==> config.mk <==
export PLATFORM = ihp-sg13g2
export DESIGN_NAME = snn_layer_scheduler
export DESIGN_NICKNAME = d
export VERILOG_FILES = /design/src/rtl/snn_sched_pkg.sv /design/src/rtl/snn_layer_mask_gen.sv /design/src/rtl/snn_layer_scheduler.sv
export SDC_FILE = /design/constraint.sdc
export NUM_CORES = 1
export LEC_CHECK = 0
export ABC_AREA = 0
export BUFFER_PORTS_ARGS = -buffer_cell sg13g2_buf_2
export CORE_MARGIN = 30
export CORE_UTILIZATION = 55
export DETAILED_ROUTE_END_ITERATION = 6
export PLACE_DENSITY = 0.85
export SLEW_MARGIN = 20
export SYNTH_ARGS = -nofsm -noshare
export SYNTH_HDL_FRONTEND = slang
export SYNTH_SLANG_ARGS = --single-unit
==> constraint.sdc <==
create_clock -name local_clk -period 4.1 [get_ports local_clk]
set_input_delay 0.82 -clock local_clk [delete_from_list [all_inputs] [get_ports local_clk]]
set_output_delay 0.82 -clock local_clk [all_outputs]
set_load 0.005 [all_outputs]
==> src/rtl/snn_sched_pkg.sv <==
// Shared types and constants for the SNN layer scheduler: FSM state encoding,
// error codes and the default neuron-count / class widths.
package snn_sched_pkg;

    typedef enum logic [2:0] {
        ST_IDLE,
        ST_LOAD,
        ST_RUN,
        ST_READ,
        ST_ARGMAX,
        ST_DONE,
        ST_ERROR
    } state_t;

    localparam logic [1:0] ERR_NONE    = 2'd0;
    localparam logic [1:0] ERR_CFG     = 2'd1;
    localparam logic [1:0] ERR_ARRAY   = 2'd2;
    localparam logic [1:0] ERR_TIMEOUT = 2'd3;

    localparam int NRN_W_DEF = 7;
    localparam int CLS_W_DEF = 2;

endpackage

==> src/rtl/snn_layer_mask_gen.sv <==
// Thermometer masks for a layer of 'count' neurons: one PE per neuron, and
// every array that holds at least one active PE (4 PEs per array).
module snn_layer_mask_gen
    import snn_sched_pkg::*;
#(
    parameter int NUM_ARRAYS = 16,
    parameter int NRN_W      = NRN_W_DEF
) (
    input  logic [NRN_W-1:0]        count,
    output logic [4*NUM_ARRAYS-1:0] pe_mask,
    output logic [NUM_ARRAYS-1:0]   array_mask
);

    always_comb begin
        pe_mask    = '0;
        array_mask = '0;
        for (int k = 0; k < 4 * NUM_ARRAYS; k++) begin
            pe_mask[k] = (k < int'(count));
        end
        for (int i = 0; i < NUM_ARRAYS; i++) begin
            array_mask[i] = ((4 * i) < int'(count));
        end
    end

endmodule

==> src/rtl/snn_layer_scheduler.sv <==
// Descriptor-driven layer sequencer: walks the layer table per inference, drives
// array/PE enables, offsets and broadcast start, then readback and ArgMax.
module snn_layer_scheduler
    import snn_sched_pkg::*;
#(
    parameter int NUM_LAYERS = 3,
    parameter int NUM_ARRAYS = 16,
    parameter int ADDR_W     = 10,
    parameter int TIME_W     = 8,
    parameter int NRN_W      = NRN_W_DEF,
    parameter int TMO_W      = 16,
    parameter int CLS_W      = CLS_W_DEF
) (
    input  logic                          local_clk,
    input  logic                          rst,
    input  logic                          i_cfg_we,
    input  logic [$clog2(NUM_LAYERS)-1:0] i_cfg_layer,
    input  logic [NRN_W-1:0]              i_cfg_neurons,
    input  logic [ADDR_W-1:0]             i_cfg_offset,
    input  logic [TIME_W-1:0]             i_cfg_t_min,
    input  logic                          i_start,
    input  logic                          i_abort,
    input  logic                          i_layer_done,
    input  logic [NUM_ARRAYS-1:0]         i_array_error,
    input  logic                          i_argmax_valid,
    input  logic [CLS_W-1:0]              i_argmax_class,
    output logic [NUM_ARRAYS-1:0]         o_array_clk_en,
    output logic [4*NUM_ARRAYS-1:0]       o_pe_enable,
    output logic [NUM_ARRAYS-1:0]         o_reset_potential,
    output logic [ADDR_W-1:0]             o_bram_offset,
    output logic [TIME_W-1:0]             o_t_min,
    output logic                          o_src_sel,
    output logic                          o_bcast_start,
    output logic [NRN_W-1:0]              o_bcast_count,
    output logic                          o_rd_valid,
    output logic [NRN_W-1:0]              o_rd_idx,
    output logic                          o_rd_last,
    output logic [$clog2(NUM_LAYERS)-1:0] o_layer,
    output logic                          o_argmax_start,
    output logic                          o_done,
    output logic [CLS_W-1:0]              o_class,
    output logic                          o_error,
    output logic [1:0]                    o_err_code,
    output state_t                        o_state
);

    localparam int LAYER_W = $clog2(NUM_LAYERS);
    localparam int PE_W    = 4 * NUM_ARRAYS;

    logic [NRN_W-1:0]  desc_n   [NUM_LAYERS];
    logic [ADDR_W-1:0] desc_off [NUM_LAYERS];
    logic [TIME_W-1:0] desc_tmin[NUM_LAYERS];

    state_t              state_q, state_d;
    logic [LAYER_W-1:0]  layer_d;
    logic [NRN_W-1:0]    cur_n_q, cur_n_d, sel_n, idx_inc;
    logic [TMO_W-1:0]    wdog_q, wdog_d, wdog_inc;
    logic [PE_W-1:0]     load_pe, pe_en_d;
    logic [NUM_ARRAYS-1:0] load_arr, arr_en_d, reset_pot_d;
    logic [ADDR_W-1:0]   offset_d;
    logic [TIME_W-1:0]   t_min_d;
    logic [NRN_W-1:0]    bcast_count_d, rd_idx_d;
    logic [CLS_W-1:0]    class_d;
    logic [1:0]          err_code_d, err_sel;
    logic                src_sel_d, bcast_start_d, rd_valid_d, rd_last_d;
    logic                argmax_start_d, done_d, error_d, err_hit, go_idle, n_bad;

    assign o_state  = state_q;
    assign sel_n    = desc_n[o_layer];
    assign idx_inc  = o_rd_idx + NRN_W'(1);
    assign wdog_inc = wdog_q + TMO_W'(1);
    assign n_bad    = (sel_n == '0) || (int'(sel_n) > PE_W);

    snn_layer_mask_gen #(
        .NUM_ARRAYS (NUM_ARRAYS),
        .NRN_W      (NRN_W)
    ) u_mask_gen (
        .count      (sel_n),
        .pe_mask    (load_pe),
        .array_mask (load_arr)
    );

    // Descriptor table is only writable while idle and deliberately survives rst.
    always_ff @(posedge local_clk) begin
        if (i_cfg_we && state_q == ST_IDLE && int'(i_cfg_layer) < NUM_LAYERS) begin
            desc_n[i_cfg_layer]    <= i_cfg_neurons;
            desc_off[i_cfg_layer]  <= i_cfg_offset;
            desc_tmin[i_cfg_layer] <= i_cfg_t_min;
        end
    end

    always_comb begin
        state_d        = state_q;
        layer_d        = o_layer;
        cur_n_d        = cur_n_q;
        wdog_d         = wdog_q;
        arr_en_d       = o_array_clk_en;
        pe_en_d        = o_pe_enable;
        offset_d       = o_bram_offset;
        t_min_d        = o_t_min;
        src_sel_d      = o_src_sel;
        bcast_start_d  = 1'b0;
        bcast_count_d  = o_bcast_count;
        rd_valid_d     = o_rd_valid;
        rd_idx_d       = o_rd_idx;
        rd_last_d      = o_rd_last;
        argmax_start_d = 1'b0;
        done_d         = o_done;
        class_d        = o_class;
        error_d        = o_error;
        err_code_d     = o_err_code;
        reset_pot_d    = '0;
        err_hit        = 1'b0;
        err_sel        = ERR_NONE;
        go_idle        = 1'b0;

        case (state_q)
            ST_IDLE: begin
                if (i_start) begin
                    state_d = ST_LOAD;
                    layer_d = '0;
                end
            end
            ST_LOAD: begin
                if (n_bad) begin
                    err_hit = 1'b1;
                    err_sel = ERR_CFG;
                end else begin
                    state_d       = ST_RUN;
                    pe_en_d       = load_pe;
                    arr_en_d      = load_arr;
                    offset_d      = desc_off[o_layer];
                    t_min_d       = desc_tmin[o_layer];
                    src_sel_d     = (o_layer != '0);
                    bcast_start_d = (o_layer != '0);
                    // cur_n_q still holds the previous layer's count here.
                    bcast_count_d = (o_layer != '0) ? cur_n_q : '0;
                    cur_n_d       = sel_n;
                    wdog_d        = '0;
                end
            end
            ST_RUN: begin
                wdog_d = wdog_inc;
                if (|i_array_error) begin
                    err_hit = 1'b1;
                    err_sel = ERR_ARRAY;
                end else if (&wdog_inc) begin
                    err_hit = 1'b1;
                    err_sel = ERR_TIMEOUT;
                end else if (i_layer_done) begin
                    state_d    = ST_READ;
                    rd_valid_d = 1'b1;
                    rd_idx_d   = '0;
                    rd_last_d  = (cur_n_q == NRN_W'(1));
                end
            end
            ST_READ: begin
                if (|i_array_error) begin
                    err_hit = 1'b1;
                    err_sel = ERR_ARRAY;
                end else if (o_rd_last) begin
                    rd_valid_d = 1'b0;
                    rd_last_d  = 1'b0;
                    if (o_layer == LAYER_W'(NUM_LAYERS - 1)) begin
                        state_d        = ST_ARGMAX;
                        argmax_start_d = 1'b1;
                    end else begin
                        state_d = ST_LOAD;
                        layer_d = o_layer + LAYER_W'(1);
                    end
                end else begin
                    rd_idx_d  = idx_inc;
                    rd_last_d = (idx_inc == cur_n_q - NRN_W'(1));
                end
            end
            // ArgMax handshake: o_argmax_start pulses once on entry; the unit answers
            // with a single-cycle i_argmax_valid carrying i_argmax_class, no back-pressure.
            ST_ARGMAX: begin
                if (i_argmax_valid) begin
                    state_d = ST_DONE;
                    done_d  = 1'b1;
                    class_d = i_argmax_class;
                end
            end
            ST_DONE: begin
                if (!i_start) go_idle = 1'b1;
            end
            ST_ERROR: begin
            end
            default: go_idle = 1'b1;
        endcase

        if (err_hit) begin
            state_d    = ST_ERROR;
            error_d    = 1'b1;
            err_code_d = err_sel;
            arr_en_d   = '0;
            pe_en_d    = '0;
            rd_valid_d = 1'b0;
            rd_last_d  = 1'b0;
        end

        if (go_idle || i_abort) begin
            state_d        = ST_IDLE;
            layer_d        = '0;
            arr_en_d       = '0;
            pe_en_d        = '0;
            offset_d       = '0;
            t_min_d        = '0;
            src_sel_d      = 1'b0;
            bcast_start_d  = 1'b0;
            bcast_count_d  = '0;
            rd_valid_d     = 1'b0;
            rd_idx_d       = '0;
            rd_last_d      = 1'b0;
            argmax_start_d = 1'b0;
            done_d         = 1'b0;
            class_d        = '0;
            error_d        = 1'b0;
            err_code_d     = ERR_NONE;
        end

        reset_pot_d = (state_d == ST_IDLE) ? '1 : '0;
    end

    always_ff @(posedge local_clk) begin
        if (rst) begin
            state_q           <= ST_IDLE;
            cur_n_q           <= '0;
            wdog_q            <= '0;
            o_layer           <= '0;
            o_array_clk_en    <= '0;
            o_pe_enable       <= '0;
            o_reset_potential <= '1;
            o_bram_offset     <= '0;
            o_t_min           <= '0;
            o_src_sel         <= 1'b0;
            o_bcast_start     <= 1'b0;
            o_bcast_count     <= '0;
            o_rd_valid        <= 1'b0;
            o_rd_idx          <= '0;
            o_rd_last         <= 1'b0;
            o_argmax_start    <= 1'b0;
            o_done            <= 1'b0;
            o_class           <= '0;
            o_error           <= 1'b0;
            o_err_code        <= ERR_NONE;
        end else begin
            state_q           <= state_d;
            cur_n_q           <= cur_n_d;
            wdog_q            <= wdog_d;
            o_layer           <= layer_d;
            o_array_clk_en    <= arr_en_d;
            o_pe_enable       <= pe_en_d;
            o_reset_potential <= reset_pot_d;
            o_bram_offset     <= offset_d;
            o_t_min           <= t_min_d;
            o_src_sel         <= src_sel_d;
            o_bcast_start     <= bcast_start_d;
            o_bcast_count     <= bcast_count_d;
            o_rd_valid        <= rd_valid_d;
            o_rd_idx          <= rd_idx_d;
            o_rd_last         <= rd_last_d;
            o_argmax_start    <= argmax_start_d;
            o_done            <= done_d;
            o_class           <= class_d;
            o_error           <= error_d;
            o_err_code        <= err_code_d;
        end
    end

endmodule

Word level (Yosys, flattened, before mapping)

Memories as Yosys holds them, arrays and structs flattened. A register that Yosys moved wholly into a read port is not among the register bits.
Cells that the tools add are included.

Register bits: 149
Bits in latches: 0
Bits in writable memories: 75
ROM bits: 0
Input bits: 52
Output and inout bits: 144
Word-level logic and storage cells: 194
Memories kept: 3

Memory list:

| name      | depth | bits a word | read ports | clocked after Yosys merged registers in | wr ports | RTL line                  | text |
|---|---|---|---|---|---|---|---|
| desc_off  | 3     | 10          | 1          | 1                                       | 1        | snn_layer_scheduler.sv:51 | `logic [ADDR_W-1:0] desc_off [NUM_LAYERS];` |
| desc_tmin | 3     | 8           | 1          | 1                                       | 1        | snn_layer_scheduler.sv:52 | `logic [TIME_W-1:0] desc_tmin[NUM_LAYERS];` |
| desc_n    | 3     | 7           | 1          | 1                                       | 1        | snn_layer_scheduler.sv:50 | `logic [NRN_W-1:0] desc_n [NUM_LAYERS];` |

Add/sub/neg operators: 4
Multiply operators: 0
Divide/modulo/power cells: 0
$lt $le $gt $ge: 66
Eq/ne operators: 18
Shift-type cells: 0
Multiplexer cells: 56
Bitwise logic cells: 4
Reduce and logical (&&, ||, !) cells: 25

Operators with widths:

| cell                    | count |
|---|---|
| $lt A6 B7 Y1 const A    | 32 |
| $lt A5 B7 Y1 const A    | 16 |
| $lt A4 B7 Y1 const A    | 8 |
| $mux W7                 | 6 |
| $mux W3                 | 11 |
| $mux W16                | 2 |
| $pmux W16 S2            | 1 |
| $lt A3 B7 Y1 const A    | 4 |
| $reduce_or A20 Y1       | 1 |
| $mux W1                 | 19 |
| $mux W2                 | 9 |
| $ne A2 B2 Y1 const B    | 9 |
| $add A16 B1 Y16 const B | 1 |
| $reduce_and A16 Y1      | 1 |
| $reduce_or A16 Y1       | 1 |
| $pmux W3 S5             | 1 |
| $lt A1 B7 Y1 const A    | 2 |
| $lt A2 B7 Y1 const A    | 2 |
| $pmux W7 S2             | 1 |
| $reduce_and A6 Y1       | 2 |
| $reduce_and A5 Y1       | 2 |
| $eq A3 B3 Y1 const B    | 3 |
| $reduce_bool A2 Y1      | 4 |
| $add A7 B1 Y7 const B   | 1 |
| 23 further kinds        | 34 |

Logic depth before layout (Yosys ltp)

Gate-level depths: netlist (run 1).

Depth after elaboration: 9
Mapped depth: 12
Depth with buffers taken out: 6

Hierarchy

A second synthesis (run 1) with hierarchy kept.

Cells, all modules: 1,227
Area, all modules: 22,280.7 um^2

By module, submodules not included:

| module              | times used | cells an instance | area an instance (um^2) | seq. area each (um^2) |
|---|---|---|---|---|
| snn_layer_scheduler | 1          | 1,101             | 21,143.1                | 11,218.4 |
| snn_layer_mask_gen  | 1          | 126               | 1,137.6                 | 0.0 |

Worst setup path after synthesis (run 1)

No wires, ideal clock.

Kind: input port to flip-flop
Start: input i_array_error[10]
End: register o_pe_enable[11]
Setup time: 0.138 ns
Arrival time: 1.966 ns
Data required time: 3.962 ns
Setup slack: 1.996 ns
Stages: 10
Cells stage by stage: nor4_1 and4_1 buf_1 nand2b_1 nand3_1 buf_1 or3_1 buf_8 buf_16 a221oi_1

Cells in the longest elaborated chain, start to end: 4
Elaborated cells between the ends (all ways): 5

Ends and longest elaborated chain:

| element                      | RTL line                                               | text |
|---|---|---|
| start: declaration           | snn_layer_scheduler.sv:24                              | `input logic [NUM_ARRAYS-1:0] i_array_error,` |
| $reduce_or A16 Y1 *          | snn_layer_scheduler.sv:144, snn_layer_scheduler.sv:158 |  |
| $mux W1 (on tied branches)   | snn_layer_scheduler.sv:158, snn_layer_scheduler.sv:144 |  |
| $pmux W1 S3 *                | snn_layer_scheduler.sv:117                             | `case (state_q)` |
| $reduce_or A3 Y1 (no line) * | -                                                      |  |
| end signal: assignment       | snn_layer_scheduler.sv:254                             | `o_pe_enable <= pe_en_d;` |
| end: declaration             | snn_layer_scheduler.sv:28                              | `output logic [4*NUM_ARRAYS-1:0] o_pe_enable,` |

Every way passes the cells marked *; elsewhere a longest branch is shown, timed or not.
A chain may end at the register's enable or synchronous reset.

Worst setup path after layout (run 1)

Start: input i_start
End: register o_pe_enable[3]

Cells in the longest elaborated chain, start to end: 4

Ends and longest elaborated chain:

| element                    | RTL line                   | text |
|---|---|---|
| start: declaration         | snn_layer_scheduler.sv:21  | `input logic i_start,` |
| $mux W1                    | snn_layer_scheduler.sv:186 | `if (!i_start) go_idle = 1'b1;` |
| $pmux W1 S2                | snn_layer_scheduler.sv:117 |  |
| $logic_or A1 B1 Y1         | snn_layer_scheduler.sv:203 | `if (go_idle \|\| i_abort) begin` |
| $reduce_or A3 Y1 (no line) | -                          |  |

No other way between the ends.

==> results of run 1 <==
[synthesized netlist by cell type]
library cell,n
mux2_1,95
or3_1,4
a22oi_1,22
or2_1,4
tiehi,1
nand3b_1,3
nor3_2,11
nor2b_1,11
xor2_1,7
a21oi_2,1
a21oi_1,128
buf_1,114
nand4_1,15
nand2_1,75
o21ai_1,126
nor3_1,36
or4_1,4
dfrbpq_1,213
nor2_2,2
buf_2,21
nand3_1,49
and2_1,35
buf_8,7
nand2b_1,20
xnor2_1,6
and4_1,3
nor2_1,53
a21o_1,10
inv_1,39
a221oi_1,36
nor4_2,1
nor4_1,12
buf_4,9
and3_1,7
buf_16,3
[state kept, by name (all words and copies together), names as in the netlist, 2 cells and up, named ones only]
name and count:
o_layer 2, o_err_code 2, o_bram_offset 10, desc_off 30
desc_tmin 24, o_array_clk_en 15, o_rd_idx 7, wdog_q 16
o_pe_enable 49, o_class 2, desc_n 21, o_t_min 8
o_bcast_count 7, cur_n_q 7, o_state 3
[worst paths after layout]
kind         slack, ns  depth (start not counted)              to  startpoint
max               1.56                         10  o_pe_enable[3]     i_start
min               0.29                          2       wdog_q[6]   wdog_q[6]
max reg2reg       1.60                         11  o_pe_enable[3]    register
min reg2reg       0.29                          2       wdog_q[6]   wdog_q[6]
[layout by cell type (no fill, tap or decap), types with 10 or more instances in the layout]
cell / n
nor2b_1: 11
a22oi_1: 22
o21ai_1: 126
tiehi: 213
inv_1: 39
nand4_1: 15
nand2b_1: 20
nor3_2: 11
buf_1: 107
and2_1: 35
nor4_1: 12
mux2_1: 95
a221oi_1: 36
nand3_1: 49
dfrbpq_1: 213
buf_16: 28
buf_2: 195
nor2_1: 53
a21o_1: 10
a21oi_1: 128
nand2_1: 75
nor3_1: 36
[worst register-to-register path, stage by stage (launching register included)]
cell      delay [ns]
dfrbpq_1        0.19
buf_1           0.17
buf_1           0.21
mux2_1          0.23
buf_1           0.18
or4_1           0.32
nor3_2          0.25
or3_1           0.24
buf_1           0.18
buf_1           0.15
buf_1           0.19
nor3_2          0.08
[layout make-up]
cell class | count | area (sq um) | area share (%)
Multi-Input combinational cell | 776 | 8250 | 33.8
Timing Repair Buffer | 302 | 2550 | 10.4
Sequential cell | 213 | 10400 | 42.8
Inverter | 39 | 212 | 0.870
Clock buffer | 34 | 1410 | 5.78
Tie cell | 213 | 1550 | 6.34
[routing by layer]
metal / global-route usage (%) / vias to the layer above
Metal3: 13.8 / 338
Metal4: 0.187 / 2
Metal2: 23.6 / 4395
Metal5: 0 / -
Metal1: - / 4871
[stage by stage]
| step | instance area [sq um] | util, % |
|---|---|---|
| after floorplan | 21900 | - |
| after global placement | 23000 | 63.4 |
| after detailed placement | 23000 | 63.4 |
| after CTS | 24400 | 67.2 |
| after global routing | 24400 | 67.2 |
| final | 24400 | 67.2 |
[power by group]
group	switching [mW]	total (mW)	internal [mW]
sequential	0.0723	3.13	3.05
combinational	0.332	0.561	0.228
clock	0.581	1.67	1.09
total	0.985	5.36	4.38
[cell families (layout without fill, tap and decap cells)]
kind of cell    count (synthesis)  in the layout  share of synthesized area [%]
xor+xnor                       13             13                          0.927
mux                            95             95                           8.47
buf+inv                       193            375                           8.17
flops                         213            213                           51.3
compound gates                323            323                           15.8
other cells                     1            213                         0.0357
simple gates                  345            345                           15.4
==> flow_summary.json, run 1 <==
{
  "synth-seq-area-share_pct": 51.3,
  "final_nets": 1629,
  "dp.cells": 1543,
  "numClockSinks": 213,
  "fin_worst_skew_ns": 0.0103,
  "vdd_ir_drop_max_uv": 2820,
  "ant_nets": 0,
  "synth_seq_cells": 213,
  "cp-end-kind": "register",
  "slew_viol_final": 0,
  "slew_headroom_pct": 77.7,
  "yosysTopAreaCell": "dfrbpq_1",
  "holdWs_ns": 0.290,
  "final_cells": 1577,
  "min_period_over_period_pct": 61.9,
  "hold_viol_final": 0,
  "hpwl_microns": 36500,
  "final_layout_size_suffix_gt1_share_pct": 15.5,
  "fin_setup_tns_ns": 0,
  "ctsRootBufferMaster": "buf_8",
  "post_cts.repair.setup_buffers": 0,
  "fillers": 1700,
  "max_freq_ghz": 0.394,
  "die_x_microns": 252,
  "syn2layout_area_growth_pct": 19.9,
  "wl_metal4_microns": 1810,
  "required_ns": 4.27,
  "ioPinCount": 196,
  "yosysTopAreaCellShare_pct": 51.3,
  "design.die.area_sq_um": 63700,
  "cts_buffer_depth": 3,
  "drt_iter0_drc": 647,
  "vias": 9606,
  "clock_latency_ns": 0.30,
  "worst_pin_slew_ns": 0.559,
  "place_ws_ns": 1.28,
  "grt_usage_pct": 9.12,
  "detail_route.wl_per_cell_microns": 28.8,
  "cts.repair.resized": 0,
  "antenna_found_initial": 0,
  "h-tree-depth": 2,
  "synthCells": 1183,
  "max_cap_violations": 0,
  "p_leak_nw": 892,
  "crit_path_max_incr_delay_ns": 0.40,
  "path_cells": "buf_2, nor2b_1, nor2_1, nor2b_1, nand3_1, or3_1, buf_1, buf_1, buf_1, nor3_2",
  "n_tap_cell": 0,
  "syn-cell-area_sq_um": 20400,
  "wl_metal3_microns": 19100,
  "cts_tree": "built",
  "worstSetupPathType": "in -> reg",
  "ys.warnings.count": 1,
  "crit_family": "simple AND/OR/NAND/NOR gates",
  "die_h_microns": 252,
  "initial_core_util_pct": 56.1,
  "yosysUniqueCellTypes": 35,
  "cts_buffers": 32,
  "clk_pin_slew_ns": 0.03,
  "layout_min_cycle_time_ns": 2.54,
  "cp_num_buf_inv": 4,
  "cp_common_cell": "buf_1",
  "critPathMaxFanout": 8,
  "grt_pass1_wl_microns": 69400,
  "port-buffer-count": 195,
  "final-setup-viol-count": 0,
  "total_power_mw": 5.36,
  "grt_max_degree": 9,
  "worstSetupStartpointType": "input port",
  "grt_pass1_vias": 9727,
  "row_count": 50,
  "drt-vias-per-instance": 6.09,
  "status": "complete, no violations",
  "dr.pass1.iters": 5,
  "core_sq_um": 36300,
  "wl_metal2_microns": 24500,
  "fin_ws_ns": 1.56,
  "grt_overflow": 0,
  "hold_class": "reg -> reg",
  "highest-signal-layer": "Metal5",
  "rsz0062_at_grt": "no",
  "wl_microns": 45500,
  "arrival_ns": 2.70,
  "place_congestion": 0.557,
  "crit_slowest_cell": "nand3_1",
  "cts_hold_buf": 0,
  "syn_area_per_cell_sq_um": 17.2,
  "p_per_area_nw_per_um2": 220,
  "drc": 0,
  "yosys-top-cells-area": "dfrbpq_1 51%, mux2_1 8.5%, a21oi_1 5.7%",
  "drv_fanout": 0,
  "diodes": 0
}
Power figures use the tool's default switching activity.
==> run 2: changes to the inputs <==
==> constraint.sdc (replaced) <==
create_clock -name local_clk -period 2.6 [get_ports local_clk]
set_input_delay 0.52 -clock local_clk [delete_from_list [all_inputs] [get_ports local_clk]]
set_output_delay 0.52 -clock local_clk [all_outputs]
set_load 0.005 [all_outputs]
==> run 2 against run 1 <==
Cell count up 0.44%; core utilization up 0.18 points; clock-buffer cell count unchanged; critical path depth down 2; sequential power up 58%; sequential share of layout area down 0.11 points; register-to-register slack worse by 1.2 ns; largest power group unchanged.
==> flow_summary.json, run 2 (synthesis results as in run 1) <==
{
  "holdWs_ns": 0.294,
  "initial_core_util_pct": 56.1,
  "ant_nets": 0,
  "final_layout_size_suffix_gt1_share_pct": 15.7,
  "detail_route.wl_per_cell_microns": 29.9,
  "largestRegisters": "o_pe_enable (49), desc_off (30), desc_tmin (24)",
  "grt_pass1_wl_microns": 72200,
  "ctsRootBufferMaster": "buf_8",
  "clock_latency_ns": 0.31,
  "rsz0062_at_grt": "no",
  "cts_hold_buf": 0,
  "cp.depth": 8,
  "sw_frac_of_total_pct": 18.8,
  "port-buffer-count": 195,
  "switchingPower_mw": 1.60,
  "min_period_over_period_pct": 86.1,
  "crit_path_max_incr_delay_ns": 0.35,
  "dr.pass1.iters": 4,
  "hold_class": "reg -> reg",
  "p_int_mw": 6.90,
  "final-setup-viol-count": 0,
  "drc": 0,
  "fin_worst_skew_ns": 0.00824,
  "cts.repair.resized": 0,
  "cp_num_buf_inv": 2,
  "drv_fanout": 0,
  "max_freq_ghz": 0.447,
  "wl_microns": 47300,
  "row_count": 50,
  "slew_viol_final": 0,
  "drt_iter0_drc": 783,
  "diodes": 0,
  "hpwl_microns": 37400,
  "critPathMaxFanout": 8,
  "vias": 9763,
  "die_x_microns": 252,
  "mostFrequentLayoutCells": "213 x dfrbpq_1, 213 x tiehi, 199 x buf_2",
  "grt_pass1_vias": 9912,
  "worstRegToRegCells": 8,
  "worstSetupPathType": "reg -> reg",
  "cts_buffer_depth": 3,
  "largest_reg_flops": 49,
  "drt-vias-per-instance": 6.16,
  "required_ns": 2.75,
  "fin_util_pct": 67.4,
  "post_cts.repair.setup_buffers": 0,
  "clk_pin_slew_ns": 0.03,
  "max_cap_violations": 0,
  "cp-end-kind": "register",
  "n_tap_cell": 0,
  "design.die.area_sq_um": 63700,
  "worstSetupStartpointType": "register",
  "ioPinCount": 196,
  "syn2layout_area_growth_pct": 20.2,
  "share_comb_of_total_power_pct": 10.5,
  "numClockSinks": 213,
  "cts_buffers": 32,
  "place_congestion": 0.557,
  "final_nets": 1636,
  "worst_pin_slew_ns": 0.761,
  "die_h_microns": 252,
  "status": "complete, no violations",
  "path_cells": "mux2_1, mux2_1, buf_1, or4_1, nor3_2, nor2_2, buf_1, a221oi_1",
  "regMostFlops": "o_pe_enable",
  "hold_viol_final": 0,
  "antenna_found_initial": 0,
  "p_leak_nw": 884,
  "crit_family": "simple AND/OR/NAND/NOR gates",
  "grt_max_degree": 9,
  "grt_usage_pct": 9.51,
  "layout_min_cycle_time_ns": 2.24,
  "arrival_ns": 2.39,
  "vdd_ir_drop_max_uv": 6220,
  "fin_setup_tns_ns": 0,
  "h-tree-depth": 2,
  "cts_tree": "built",
  "pwr-share-clk_pct": 31.4,
  "core_sq_um": 36300,
  "p_per_area_nw_per_um2": 347,
  "hold_path_depth": 2,
  "grt_overflow": 0,
  "seq_power_share_pct": 58.1,
  "slew_headroom_pct": 69.6,
  "crit_slowest_cell": "or4_1"
}
[run 2: layout make-up]
cell class | count | area [sq um]
fillers | 1724 | 11800
flip-flops and latches | 213 | 10400
multi-input cells | 776 | 8250
repair buffers | 309 | 2610
tie cells | 213 | 1550
clock buffers | 34 | 1410
inverters | 39 | 212
[run 2: layer usage]
metal	share of wire, %	wire, microns	GRT usage [%]
Metal3	41	19500	14.0
Metal4	4.8	2250	0.387
Metal5	0.011	5	0
Metal2	54	25500	24.9
[run 2: power groups by stage]
stage               combinational, mW  sequential, mW  clock, mW
floorplan                       0.667            4.92          0
global placement                0.840            4.96          0
detailed placement              0.866            4.97          0
CTS                             0.872            4.94       2.68
global route                    0.975            4.96       2.78
finish                          0.894            4.94       2.67
[run 2: worst paths after layout]
| kind | start | endpoint | slack, ns |
|---|---|---|---|
| setup / recovery | register | o_pe_enable[7] | 0.36 |
| hold / removal | wdog_q[6] | wdog_q[6] | 0.29 |
| setup reg to reg | register | o_pe_enable[7] | 0.36 |
| hold reg to reg | wdog_q[6] | wdog_q[6] | 0.29 |
[run 2: per-stage QoR]
stage	instances	setup WS [ns]	area (sq um)	power, mW
global placement	1550	0.519	23100	5.80
detailed placement	1550	0.392	23100	5.84
global route	1584	0.209	24500	8.71
finish	1584	0.361	24500	8.50
floorplan	1395	0.796	21900	5.59
CTS	1584	0.379	24500	8.49
[run 2: tightest hold or removal path, stage by stage, from the launching register on]
cell and delay, ns:
dfrbpq_1 0.17, a21oi_1 0.04, nor4_1 0.04
==> run 3: changes to the inputs <==
--- a/config.mk
+++ b/config.mk
@@ -7,10 +7,11 @@
 export LEC_CHECK = 0
 export ABC_AREA = 0
 export BUFFER_PORTS_ARGS = -buffer_cell sg13g2_buf_2
+export CORE_ASPECT_RATIO = 2
 export CORE_MARGIN = 30
-export CORE_UTILIZATION = 55
+export CORE_UTILIZATION = 40
 export DETAILED_ROUTE_END_ITERATION = 6
-export PLACE_DENSITY = 0.85
+export PLACE_DENSITY = 0.66
 export SLEW_MARGIN = 20
 export SYNTH_ARGS = -nofsm -noshare
 export SYNTH_HDL_FRONTEND = slang
==> run 3 against run 2 <==
Sequential power about the same; largest power group unchanged; largest cell class unchanged; critical endpoint is now o_t_min[7]; final area up 0.70%; via count about the same.
==> flow_summary.json, run 3 (synthesis results as in run 1) <==
{
  "row_count": 84,
  "syn2layout_area_growth_pct": 21.0,
  "grt_pass1_vias": 9652,
  "slew_headroom_pct": 79.5,
  "final-setup-viol-count": 0,
  "worstSetupPathType": "reg -> reg",
  "largestRegisters": "o_pe_enable (49), desc_off (30), desc_tmin (24)",
  "min_period_over_period_pct": 83.3,
  "ctsRootBufferMaster": "buf_16",
  "grt_max_degree": 9,
  "wl_metal2_microns": 26600,
  "hold_viol_final": 0,
  "vias": 9761,
  "worstRegToRegCells": 8,
  "dr.pass1.iters": 5,
  "ant_nets": 0,
  "switchingPower_mw": 1.63,
  "drc": 0,
  "worst_pin_slew_ns": 0.513,
  "cts_buffers": 32,
  "p_per_area_nw_per_um2": 353,
  "required_ns": 2.72,
  "die_x_microns": 220,
  "detail_route.wl_per_cell_microns": 31.3,
  "drt-vias-per-instance": 6.15,
  "antenna_found_initial": 0,
  "grt_overflow": 0,
  "max_cap_violations": 0,
  "design.die.area_sq_um": 83200,
  "rsz0062_at_grt": "no",
  "numClockSinks": 213,
  "ioPinCount": 196,
  "hpwl_microns": 40800,
  "place_congestion": 0.538,
  "fin_worst_skew_ns": 0.00806,
  "cts_buffer_depth": 3,
  "share_comb_of_total_power_pct": 10.5,
  "worstSetupStartpointType": "register",
  "wl_microns": 49600,
  "clock_latency_ns": 0.25,
  "initial_core_util_pct": 40.4,
  "hold_class": "reg -> reg",
  "sw_frac_of_total_pct": 18.7,
  "n_tap_cell": 0,
  "h-tree-depth": 2,
  "wl_metal4_microns": 2640,
  "clk_pin_slew_ns": 0.03,
  "max_freq_ghz": 0.462,
  "fillers": 2989,
  "wl_metal3_microns": 20400,
  "post_cts.repair.setup_buffers": 0,
  "pwr-share-clk_pct": 32.7,
  "grt_usage_pct": 7.71,
  "mostFrequentLayoutCells": "213 x dfrbpq_1, 213 x tiehi, 201 x buf_2",
  "slew_viol_final": 0,
  "status": "complete, no violations",
  "die_h_microns": 379,
  "regMostFlops": "o_pe_enable",
  "highest-signal-layer": "Metal5",
  "final_nets": 1640,
  "arrival_ns": 2.29,
  "drv_fanout": 0,
  "drt_iter0_drc": 827,
  "core_sq_um": 50400,
  "cts_hold_buf": 0,
  "grt_pass1_wl_microns": 72900,
  "port-buffer-count": 195,
  "holdWs_ns": 0.296,
  "vdd_ir_drop_max_uv": 5160,
  "fin_setup_tns_ns": 0,
  "hold_path_depth": 2,
  "cp-end-kind": "register",
  "layout_min_cycle_time_ns": 2.17,
  "largest_reg_flops": 49,
  "cts.repair.resized": 0,
  "diodes": 0,
  "p_leak_nw": 1730,
  "critPathMaxFanout": 8,
  "cts_tree": "built",
  "final_layout_size_suffix_gt1_share_pct": 16.0,
  "seq_power_share_pct": 56.8,
  "p_int_mw": 7.06
}
## run 3: changes by cell type in the layout (fill, tap and decap cells not counted)
cell / change
buf_16: +5
buf_8: -4
buf_2: +2
buf_4: +2
buf_1: -1
## run 3: routing by layer
metal,global-route usage [%],vias to the layer above
Metal1,-,4905
Metal2,20.2,4527
Metal3,11.1,325
Metal4,0.544,4
Metal5,0,-
## run 3: worst max-delay path, cell delays in order, from the launching register on
cell and delay [ns]:
dfrbpq_1 0.26, buf_1 0.21, mux2_1 0.28, nor4_2 0.34
a21oi_1 0.35, buf_2 0.20, buf_1 0.17, o21ai_1 0.13
a21oi_1 0.09
## run 3: area by class of cell
cell class                 instances  area, sq um  area share, %
sequential                       213        10400           42.3
inverter                          39          212          0.862
clock buffer                      34         1520           6.17
multi-input combinational        776         8250           33.5
tie                              213         1550           6.27
timing repair buffer             313         2670           10.9
## run 3: final timing paths
path | from | to | slack [ns]
setup reg to reg | register | o_t_min[7] | 0.43
hold / removal | wdog_q[6] | wdog_q[6] | 0.30
hold reg to reg | wdog_q[6] | wdog_q[6] | 0.30
setup / recovery | register | o_t_min[7] | 0.43
## run 3: power by group through the flow
stage	registers, mW	clock network, mW	logic, mW
after global routing	4.95	3.00	1.00
after global placement	4.96	0	0.883
after CTS	4.94	2.88	0.900
final	4.93	2.84	0.914
after floorplan	4.92	0	0.667
after detailed placement	4.97	0	0.896
## run 3: stage by stage
stage	util, %	power, mW	instances	setup WS (ns)	area (sq um)
after floorplan	-	5.59	1395	0.796	21900
after global placement	45.8	5.84	1554	0.516	23100
after detailed placement	45.8	5.87	1554	0.458	23100
after CTS	48.8	8.72	1588	0.455	24600
after global routing	48.8	8.95	1588	0.278	24600
final	48.8	8.69	1588	0.433	24600
